File: src/rtl/alu_share_arb_pkg.sv
// Shared definitions for the ALU share arbiter: ALU control codes and requester index type.
package alu_share_arb_pkg;

    localparam logic [3:0] ALU_AND       = 4'b0000;
    localparam logic [3:0] ALU_OR        = 4'b0001;
    localparam logic [3:0] ALU_ADD       = 4'b0010;
    localparam logic [3:0] ALU_SUB       = 4'b0110;
    localparam logic [3:0] ALU_SLT       = 4'b0111;
    localparam logic [3:0] ALU_NOR       = 4'b1100;
    localparam logic [3:0] ALU_IDLE_CTRL = 4'b0000;

    typedef logic [0:0] req_idx_t;

    localparam req_idx_t REQ0 = 1'b0;
    localparam req_idx_t REQ1 = 1'b1;

endpackage

File: src/rtl/alu_share_arb_rr_arb2.sv
// Two-way round-robin grant logic; the pointer remembers the last granted requester
// so that the other one wins the next tie.
module alu_share_arb_rr_arb2
    import alu_share_arb_pkg::*;
(
    input  logic clk,
    input  logic reset,
    input  logic elig0,
    input  logic elig1,
    output logic gnt0,
    output logic gnt1
);

    req_idx_t last_r;
    logic     gnt0_s;
    logic     gnt1_s;

    // Grant selection: a lone eligible requester wins, a tie goes away from last_r
    always_comb begin
        gnt0_s = 1'b0;
        gnt1_s = 1'b0;
        if (elig0 && elig1) begin
            gnt0_s = (last_r == REQ1);
            gnt1_s = (last_r == REQ0);
        end else begin
            gnt0_s = elig0;
            gnt1_s = elig1;
        end
    end

    // Last-grant pointer; resets to requester 1 so requester 0 wins the first tie
    always_ff @(posedge clk or posedge reset) begin
        if (reset) begin
            last_r <= REQ1;
        end else if (gnt0_s) begin
            last_r <= REQ0;
        end else if (gnt1_s) begin
            last_r <= REQ1;
        end else begin
            last_r <= last_r;
        end
    end

    assign gnt0 = gnt0_s;
    assign gnt1 = gnt1_s;

endmodule

File: src/rtl/alu_share_arb.sv
// Arbitrates two requesters onto one external single-cycle ALU and buffers each
// requester's result/zero flag in a one-deep valid/ready response slot.
module alu_share_arb
    import alu_share_arb_pkg::*;
#(
    parameter int WIDTH  = 32,
    parameter int CTRL_W = 4
) (
    input  logic              clk,
    input  logic              reset,
    input  logic              req0,
    input  logic              req1,
    input  logic [CTRL_W-1:0] ctrl0,
    input  logic [CTRL_W-1:0] ctrl1,
    input  logic [WIDTH-1:0]  a0,
    input  logic [WIDTH-1:0]  b0,
    input  logic [WIDTH-1:0]  a1,
    input  logic [WIDTH-1:0]  b1,
    output logic              gnt0,
    output logic              gnt1,
    output logic              rsp_valid0,
    output logic              rsp_valid1,
    input  logic              rsp_ready0,
    input  logic              rsp_ready1,
    output logic [WIDTH-1:0]  rsp_result0,
    output logic [WIDTH-1:0]  rsp_result1,
    output logic              rsp_zero0,
    output logic              rsp_zero1,
    output logic [CTRL_W-1:0] alu_control,
    output logic [WIDTH-1:0]  alu_a,
    output logic [WIDTH-1:0]  alu_b,
    input  logic [WIDTH-1:0]  alu_result,
    input  logic              alu_zero
);

    logic              elig0_s;
    logic              elig1_s;
    logic              gnt0_s;
    logic              gnt1_s;
    logic              rsp_valid0_r;
    logic              rsp_valid1_r;
    logic [WIDTH-1:0]  rsp_result0_r;
    logic [WIDTH-1:0]  rsp_result1_r;
    logic              rsp_zero0_r;
    logic              rsp_zero1_r;
    logic [CTRL_W-1:0] alu_control_s;
    logic [WIDTH-1:0]  alu_a_s;
    logic [WIDTH-1:0]  alu_b_s;

    // A full slot may still accept a new op if it is being drained this cycle
    assign elig0_s = req0 & (~rsp_valid0_r | rsp_ready0);
    assign elig1_s = req1 & (~rsp_valid1_r | rsp_ready1);

    alu_share_arb_rr_arb2 u_rr_arb2 (
        .clk   (clk),
        .reset (reset),
        .elig0 (elig0_s),
        .elig1 (elig1_s),
        .gnt0  (gnt0_s),
        .gnt1  (gnt1_s)
    );

    // ALU operand/control mux; parks at the idle code with zero operands when nothing is granted
    always_comb begin
        alu_control_s = CTRL_W'(ALU_IDLE_CTRL);
        alu_a_s       = {WIDTH{1'b0}};
        alu_b_s       = {WIDTH{1'b0}};
        if (gnt0_s) begin
            alu_control_s = ctrl0;
            alu_a_s       = a0;
            alu_b_s       = b0;
        end else if (gnt1_s) begin
            alu_control_s = ctrl1;
            alu_a_s       = a1;
            alu_b_s       = b1;
        end else begin
            alu_control_s = CTRL_W'(ALU_IDLE_CTRL);
            alu_a_s       = {WIDTH{1'b0}};
            alu_b_s       = {WIDTH{1'b0}};
        end
    end

    // Requester 0 response slot: a load wins over a simultaneous pop
    always_ff @(posedge clk or posedge reset) begin
        if (reset) begin
            rsp_valid0_r  <= 1'b0;
            rsp_result0_r <= {WIDTH{1'b0}};
            rsp_zero0_r   <= 1'b0;
        end else if (gnt0_s) begin
            rsp_valid0_r  <= 1'b1;
            rsp_result0_r <= alu_result;
            rsp_zero0_r   <= alu_zero;
        end else if (rsp_valid0_r && rsp_ready0) begin
            rsp_valid0_r  <= 1'b0;
        end else begin
            rsp_valid0_r  <= rsp_valid0_r;
        end
    end

    // Requester 1 response slot: a load wins over a simultaneous pop
    always_ff @(posedge clk or posedge reset) begin
        if (reset) begin
            rsp_valid1_r  <= 1'b0;
            rsp_result1_r <= {WIDTH{1'b0}};
            rsp_zero1_r   <= 1'b0;
        end else if (gnt1_s) begin
            rsp_valid1_r  <= 1'b1;
            rsp_result1_r <= alu_result;
            rsp_zero1_r   <= alu_zero;
        end else if (rsp_valid1_r && rsp_ready1) begin
            rsp_valid1_r  <= 1'b0;
        end else begin
            rsp_valid1_r  <= rsp_valid1_r;
        end
    end

    assign gnt0        = gnt0_s;
    assign gnt1        = gnt1_s;
    assign rsp_valid0  = rsp_valid0_r;
    assign rsp_valid1  = rsp_valid1_r;
    assign rsp_result0 = rsp_result0_r;
    assign rsp_result1 = rsp_result1_r;
    assign rsp_zero0   = rsp_zero0_r;
    assign rsp_zero1   = rsp_zero1_r;
    assign alu_control = alu_control_s;
    assign alu_a       = alu_a_s;
    assign alu_b       = alu_b_s;

endmodule

File: config.mk
export PLATFORM = asap7
export DESIGN_NAME = alu_share_arb
export DESIGN_NICKNAME = d
export VERILOG_FILES = /design/src/rtl/alu_share_arb_pkg.sv /design/src/rtl/alu_share_arb_rr_arb2.sv /design/src/rtl/alu_share_arb.sv
export SDC_FILE = /design/constraint.sdc
export NUM_CORES = 1
export LEC_CHECK = 0
export BUFFER_PORTS_ARGS = -buffer_cell BUFx2_ASAP7_75t_R
export CORE_AREA = 1.5 1.5 16.3 10.6
export CORNER = BC
export DETAILED_ROUTE_END_ITERATION = 7
export DIE_AREA = 0 0 17.8 12.1
export PLACE_DENSITY_LB_ADDON = 0.12
export SYNTH_ARGS = -nofsm -noshare
export SYNTH_HDL_FRONTEND = slang
export SYNTH_SLANG_ARGS = --single-unit
File: constraint.sdc
# times in ps, capacitances in fF
create_clock -name clk -period 230 [get_ports clk]
set_input_delay 34.5 -clock clk [delete_from_list [all_inputs] [get_ports clk]]
set_output_delay 34.5 -clock clk [all_outputs]
set_load 1 [all_outputs]
==> results of run 1 <==
[power groups by stage]
stage	Clock, mW	Combinational (mW)	Sequential [mW]
after global placement	0	0.765	0.607
after CTS	0.294	0.880	0.595
after global routing	0.306	0.923	0.599
after floorplan	0	0.478	0.605
final	0.291	0.881	0.595
after detailed placement	0	0.769	0.608
[cells in the mapped netlist]
cell type    instances  area [um^2]
DFFASRHQNx1         69        26.16
OAI21x1              3       0.3499
INVx1               71        3.106
OA21x2              34        3.470
BUFx2               27        1.968
AO21x1              35        3.062
AO22x1              33        4.330
TIEHIx1              1      0.04374
INVx2                1      0.05832
AO22x2              35        5.103
BUFx3                2       0.1750
OA211x2             34        3.966
BUFx6f               8        1.166
OR3x1               33        2.887
NOR2x2               1       0.1458
BUFx12f              2       0.5249
[cells by family (layout without fill, tap and decap cells)]
| logic type | Yosys count | in the layout | synth area share, % |
|---|---|---|---|
| simple gates | 34 | 34 | 5.366 |
| flops | 69 | 69 | 46.28 |
| other cells | 1 | 69 | 0.07740 |
| buf+inv | 111 | 436 | 12.38 |
| compound gates | 174 | 174 | 35.89 |
[worst paths after layout]
kind / to / depth (start not counted)
worst max-delay path: alu_a[27] / 6
worst min-delay path: rsp_valid0 / 3
worst max register to register: rsp_result1[27] / 6
worst min register to register: rsp_result1[0] / 2
max in group asynchronous: rsp_result0[26] / 4
min in group asynchronous: rsp_result0[12] / 3
[registers in the layout, summed over array words and instances, names as in the netlist]
name / count
rsp_valid1: 1
u_rr_arb2.last_r: 1
rsp_zero0: 1
rsp_result1: 32
rsp_result0: 32
rsp_valid0: 1
rsp_zero1: 1
[what timing repair did]
item,4_1_cts,5_1_grt
hold buffers,2,0
gates cloned,10,0
endpoints found under the hold margin,13,0
setup endpoints to repair,68,70
gates resized for setup,126,2
pin swaps,2,2
setup buffers,10,1
[metrics by stage]
stage / hold WS [ps] / power [mW] / util (%)
6_report: 5.315 / 1.767 / 67.22
2_1_floorplan: 30.16 / 1.083 / -
3_5_place_dp: 43.81 / 1.377 / 62.20
5_1_grt: 4.206 / 1.828 / 67.22
4_1_cts: 4.499 / 1.770 / 67.04
3_3_place_gp: 42.08 / 1.372 / 62.20
[layer usage]
layer	up-vias	part of all wire [%]	global-route usage [%]
M4	245	19	9.391
M1	2074	-	-
M6	0	0	0
M5	0	12	8.017
M7	-	0	0
M3	685	39	20.16
M2	2965	29	23.11
[worst max-delay path, cell delays in order, from the launching register on]
cell,delay (ps)
DFFASRHQNx1,46
OAI21x1,17
OAI21x1,17
INVx2,10
BUFx10,21
AO22x2,27
BUFx3,13
[area by class of cell]
class	count	area share, %
clock buffers	11	1.205
clock inverters	5	0.4954
inverters	72	3.600
multi-input cells	208	26.88
flip-flops and latches	69	29.62
well taps	66	2.180
tie cells	69	3.418
repair buffers	348	32.60
==> metrics.txt, run 1 <==
status complete, but fails checks; failing checks negative setup slack; global placer's final weighted congestion 0.6570; Iter 0 DRT Violations 138; Syn Inst Count 389; Flop pwr share 33.7%; Hold Startpoint rsp_ready0; Max-cap violations 0; fmax 4084 MHz; Tcrit/Tclk final 106.5%; TritonCTS Buffers 9; commonest non-fill, non-tap cell in the layout BUFx2; internal power 1.170 mW; DR WL/cell 2.631 um; worst min path class input pin to register; die area 215.4 um^2; # diodes 0; Slew Limit Fails 0; Pre-antenna DRT Iters 4; Die Width 17.80 um; Worst Setup Start Kind register; P_sw 0.5979 mW; Ys Warns 1; Initial Util 43.02%; Data required, critical path 196 ps; first-pass GRT wire length 3264 um; Critical Path AT 210 ps; Cell variety after synth 16; most frequent cells in the layout 249 x BUFx2, 82 x BUFx3, 70 x INVx1; drt drc 0; critical path class register to output port; Via-to-Cell Ratio 7.039; Reg area 26.16 um^2; #FFs+latches synth 69; placed insts 809; H-tree Lvls 3; dpl hpwl 1708 um; input/output buffers 312; sequential area share after synthesis 46.28%; Combinational Power Share 49.9%; synthesized area 56.51 um^2; Leak 44.57 nW; row cnt 33; Setup WS post-layout -14.85 ps; # clock sinks 69; vias after detailed routing 5969; vias in the first global route 5498; Max-slew headroom 73.20%; CP Capture Type output port; Nets 952; CTS tree built; final hold violation count 0; Max Clock Skew 2.393 ps; Chip Height 12.10 um; Critical Path Fanout Max 38; Sw Ratio 33.83%; DP Worst Slack 28.02 ps; r2r setup slk 25 ps; All-Layer GR Usage 12.09%; core area 131.4 um^2; Worst-Margin Slew 85.75 ps; r2r startpoint rsp_valid0; Setup crit start rsp_valid0; clock latency on the worst-skew pair 46 ps; clock-pin slew on the worst setup and hold paths 17 ps; Placed Area 81.71 um^2; multi-input logic area 23.74 um^2; largest net degree at the start of global routing 40; Filler cells 739; ANT nets after route 0; final instance area 88.30 um^2; Fin Setup TNS -670.8 ps; cell area power density 20020 nW/um^2; Final Critical Period 244.8 ps; RSZ-0062 raised after global routing true; routed wl M4 431 um; gr ovfl total 0; Max clock buf depth 2; final setup violation count 68; layout cell share with drive strength beyond 1 63.81%; # IOs 313; Clock power frac 16.5%; P&R area growth vs syn 56.24%; Routed WL 2231 um; Syn Area/Cell 0.1453 um^2; Non-Filler Instances 848; M2 WL 657 um; Root Buffer BUFx4; DR WL M3 872 um; Peak VDD IR 5424 uV
Note: power is estimated with default switching activity, not from simulation.
==> inputs of run 2 (changes only) <==
--- a/config.mk
+++ b/config.mk
@@ -10,6 +10,7 @@
 export CORNER = BC
 export DETAILED_ROUTE_END_ITERATION = 7
 export DIE_AREA = 0 0 17.8 12.1
+export MAX_ROUTING_LAYER = M5
 export PLACE_DENSITY_LB_ADDON = 0.12
 export SYNTH_ARGS = -nofsm -noshare
 export SYNTH_HDL_FRONTEND = slang
==> metrics.txt, run 2 (synthesis results as in run 1) <==
layout cell share with drive strength beyond 1 61.95%; P&R area growth vs syn 54.46%; die area 215.4 um^2; Nets 949; dpl hpwl 1708 um; clock latency on the worst-skew pair 46 ps; ANT nets after route 0; Routed WL 2208 um; Chip Height 12.10 um; most frequent cells in the layout 260 x BUFx2, 70 x INVx1, 69 x BUFx3, 69 x DFFASRHQNx1, 69 x TIEHIx1; Initial Util 43.02%; RSZ-0062 raised after global routing true; commonest non-fill, non-tap cell in the layout BUFx2; Worst-Margin Slew 82.79 ps; r2r worst-path depth 5; final setup violation count 70; Fin Setup TNS -1006 ps; CP Capture Point alu_a[12]; Max-slew headroom 74.13%; drt drc 0; # IOs 313; # diodes 0; row cnt 33; Pre-antenna DRT Iters 4; Final Critical Period 248.8 ps; DR WL M3 871 um; Worst Setup Start Kind register; crit-path max cell delay 47 ps; largest net degree at the start of global routing 53; # clock sinks 69; critical path's slowest cell DFFASRHQNx1; input/output buffers 312; fmax 4019 MHz; clock-pin slew on the worst setup and hold paths 17 ps; DR WL/cell 2.616 um; Data required, critical path 196 ps; Crit path top cell by count OAI21x1; Leak 43.31 nW; All-Layer GR Usage 15.10%; r2r setup slk 36 ps; placed insts 808; routed wl M4 353 um; Max Clock Skew 2.151 ps; Peak VDD IR 5606 uV; worst min path class input pin to register; first-pass GRT wire length 3143 um; core area 131.4 um^2; vias after detailed routing 5892; Max-cap violations 0; gr ovfl total 0; status complete, but fails checks; r2r startpoint rsp_valid0; Setup WS post-layout -18.80 ps; M2 WL 700 um; Setup crit start rsp_valid0; global placer's final weighted congestion 0.7389; CP Capture Type output port; Max clock buf depth 2; cell area power density 20190 nW/um^2; vias in the first global route 5477; reg2reg end rsp_result1[8]; Via-to-Cell Ratio 6.981; critical path class register to output port; Levels on crit path 6; Worst path top cell family by delay compound AO/OA/AOI/OAI gates; TritonCTS Buffers 9; Iter 0 DRT Violations 128; CP cell instances OAI21x1 -> OAI21x1 -> INVx2 -> BUFx12f -> AO22x2 -> BUFx3; H-tree Lvls 3; CTS tree built; Critical Path AT 214 ps; Tcrit/Tclk final 108.2%; failing checks negative setup slack; Filler cells 763; Die Width 17.80 um; Slew Limit Fails 0; Non-Filler Instances 844; final hold violation count 0; crit path buf inv count 3; Critical Path Fanout Max 38; Root Buffer BUFx4
-- run 2: changes by cell type in the layout (fill, tap and decap cells not counted), sizes merged --
cell	delta
BUF	-4
-- run 2: how the worst min path moves through the flow --
stage | startpoint | endpoint | slack (ps) | cells past startpoint
final | rsp_ready0 | rsp_valid0 | 6 | 3
after global routing | rsp_ready0 | rsp_valid0 | 4 | 3
after CTS | rsp_ready0 | rsp_valid0 | 4 | 3
after detailed placement | rsp_valid1 | rsp_valid1 | 44 | 1
after global placement | rsp_valid1 | rsp_valid1 | 42 | 1
after floorplan | rsp_ready1 | rsp_valid1 | 30 | 1
-- run 2: through the flow --
stage / instance area (um^2) / total power [mW] / hold WS, ps / worst slack [ps] / utilization (%)
finish: 87.29 / 1.763 / 5.789 / -18.80 / 66.46
floorplan: 59.49 / 1.083 / 30.16 / 13.58 / -
CTS: 84.53 / 1.711 / 4.074 / -13.04 / 64.36
detailed placement: 81.62 / 1.377 / 43.67 / 26.61 / 62.14
global route: 87.29 / 1.823 / 4.082 / -22.00 / 66.46
global placement: 81.62 / 1.371 / 42.48 / 30.59 / 62.14
-- run 2: worst reg2reg max path, stage by stage, from the launching register on --
cell         delay, ps
DFFASRHQNx1         47
OAI21x1             25
BUFx3               20
BUFx3               38
OA211x2             41
AO21x1              12
-- run 2: repair_timing --
action	in CTS	in global routing
setup endpoints to repair	69	69
hold endpoints to repair	13	0
gates resized for setup	44	49
setup buffers	3	8
gates cloned	0	8
pin swaps	1	24
hold buffers	2	0
-- run 2: routing by layer --
metal  global-route usage (%)  up-vias  part of all wire (%)
M2                      23.03     2969                    32
M5                      8.055        0                    13
M7                          -        -                     0
M4                      7.581      239                    16
M6                          -        0                     0
M1                          -     2067                     -
M3                      19.43      617                    39
-- run 2: layout make-up --
class                           instances  area [um^2]  area share [%]
Multi-Input combinational cell        208        23.55           26.98
Clock inverter                          5       0.4228          0.4844
Sequential cell                        69        26.16           29.96
Clock buffer                           10        1.152           1.320
Tie cell                               69        3.018           3.457
Tap cell                               66        1.925           2.205
Timing Repair Buffer                  345        27.89           31.95
Inverter                               72        3.178           3.641
-- run 2: power breakdown --
| part | internal, mW | leakage (nW) | switching (mW) |
|---|---|---|---|
| clock | 0.136 | 1.22 | 0.176 |
| combinational | 0.472 | 33.9 | 0.384 |
| sequential | 0.560 | 8.20 | 0.0359 |
| total | 1.17 | 43.3 | 0.595 |
==> inputs of run 3 (changes only) <==
--- a/config.mk
+++ b/config.mk
@@ -5,11 +5,12 @@
 export SDC_FILE = /design/constraint.sdc
 export NUM_CORES = 1
 export LEC_CHECK = 0
-export BUFFER_PORTS_ARGS = -buffer_cell BUFx2_ASAP7_75t_R
-export CORE_AREA = 1.5 1.5 16.3 10.6
+export CORE_AREA = 1.5 1.5 14.7 9.7
 export CORNER = BC
+export CTS_BUF_LIST = BUFx4_ASAP7_75t_R BUFx8_ASAP7_75t_R
 export DETAILED_ROUTE_END_ITERATION = 7
-export DIE_AREA = 0 0 17.8 12.1
+export DIE_AREA = 0 0 16.2 11.2
+export DONT_BUFFER_PORTS = 1
 export MAX_ROUTING_LAYER = M5
 export PLACE_DENSITY_LB_ADDON = 0.12
 export SYNTH_ARGS = -nofsm -noshare
==> metrics.txt, run 3 (synthesis results as in run 1) <==
clock-pin slew on the worst setup and hold paths 17 ps; worst min path class input pin to register; Chip Height 11.20 um; r2r startpoint rsp_valid0; Tcrit/Tclk final 102.4%; vias in the first global route 4045; core area 103.2 um^2; cell area power density 22940 nW/um^2; Die Width 16.20 um; largest net degree at the start of global routing 50; final setup violation count 30; Fin Setup TNS -72.35 ps; Critical Path AT 201 ps; CTS tree built; Root Buffer BUFx4; final hold violation count 0; CP Capture Type output port; critical path class register to output port; crit path buf inv count 1; Max clock buf depth 2; commonest non-fill, non-tap cell in the layout INVx1; TritonCTS Buffers 9; # IOs 313; Critical Path Fanout Max 36; input/output buffers 0; critical path's slowest cell DFFASRHQNx1; die area 181.4 um^2; first-pass GRT wire length 2515 um; Routed WL 1827 um; final instance area 61.44 um^2; Worst-Margin Slew 112.4 ps; r2r setup slk 41 ps; H-tree Lvls 3; reg2reg end rsp_result1[21]; gr ovfl total 0; hold-critical path depth 2; # clock sinks 69; Placed Area 58.73 um^2; Final Critical Period 235.4 ps; Setup WS post-layout -5.420 ps; Levels on crit path 4; row cnt 29; clock latency on the worst-skew pair 46 ps; Iter 0 DRT Violations 148; Leak 26.18 nW; Pre-antenna DRT Iters 4; Hold Startpoint alu_result[5]; Worst path top cell family by delay compound AO/OA/AOI/OAI gates; dpl hpwl 1468 um; Worst Setup Start Kind register; ANT nets after route 0; Nets 629; Via-to-Cell Ratio 8.562; CP cell instances OA211x2 -> NOR2x2 -> BUFx12f -> AO22x1; Max Clock Skew 3.444 ps; r2r worst-path depth 4; Peak VDD IR 5288 uV; drt drc 0; fmax 4248 MHz; Slew Limit Fails 0; most frequent cells in the layout 70 x INVx1, 69 x DFFASRHQNx1, 69 x TIEHIx1; Max-slew headroom 64.89%; All-Layer GR Usage 15.05%; P&R area growth vs syn 8.720%; Total Power 1.410 mW; crit-path max cell delay 51 ps; RSZ-0062 raised after global routing true; Data required, critical path 196 ps; global placer's final weighted congestion 0.7032; Max-cap violations 0; layout cell share with drive strength beyond 1 31.80%; status complete, but fails checks; Hold Path End rsp_result0[5]; # diodes 0; DR WL/cell 3.554 um; DP Worst Slack 31.85 ps; failing checks negative setup slack; Initial Util 54.78%; vias after detailed routing 4401
-- run 3: cell count changes in the layout (fill, tap and decap cells not counted), moves of 2 or more --
| cell | delta |
|---|---|
| BUFx12f | -4 |
| AO22x1 | +14 |
| BUFx3 | -54 |
| BUFx2 | -256 |
| BUFx4 | -3 |
| BUFx8 | +2 |
| BUFx6f | -4 |
| INVx4 | -2 |
| AO22x2 | -14 |
-- run 3: worst register-to-register path: stages, from the launching register on --
cell and delay [ps]:
DFFASRHQNx1 47, OAI21x1 25, BUFx3 46, OA211x2 45, AO21x1 12
-- run 3: timing repair --
action                     in CTS  in global routing
cloned                          1                  0
gates resized for setup         2                  5
hold endpoints to repair       24                  0
setup buffers                   4                  3
hold buffers                    4                  0
pin swaps                       1                  7
setup endpoints to repair      59                 68
-- run 3: worst max-delay path by stage --
stage	start	endpoint	slack (ps)
after detailed placement	u_rr_arb2.last_r	alu_b[2]	32
after floorplan	reset	u_rr_arb2.last_r	14
after CTS	rsp_valid1	alu_a[31]	-0.7
after global routing	rsp_valid1	alu_b[13]	-7
final	rsp_valid1	alu_b[2]	-5
after global placement	u_rr_arb2.last_r	alu_b[2]	37
-- run 3: layout make-up --
type	instances	area (um^2)
fill	577	41.73
timing repair buffer	24	2.566
inverter	72	3.178
tap	58	1.691
clock buffer	11	1.268
clock inverter	2	0.1312
tie	69	3.018
sequential	69	26.16
multi-input combinational	209	23.43
-- run 3: power by group --
| part | leakage [nW] | switching (mW) | internal [mW] |
|---|---|---|---|
| sequential | 8.20 | 0.0349 | 0.561 |
| combinational | 16.9 | 0.301 | 0.228 |
| clock | 1.07 | 0.149 | 0.136 |
-- run 3: layer usage --
metal  wire length [um]  vias to the layer above  global-route usage [%]
M7                    0                        -                       -
M6                    0                        0                       -
M5                  300                        0                   9.206
M4                  378                      229                   11.49
M3                  623                      541                   17.04
M2                  525                     2205                   21.03
M1                    -                     1426                       -
-- run 3: metrics by stage --
stage	util, %	cells	hold WS, ps
floorplan	-	457	30.16
global placement	56.92	489	30.86
detailed placement	56.92	489	31.39
CTS	59.13	511	2.305
global route	59.55	514	0.4043
finish	59.55	514	2.984
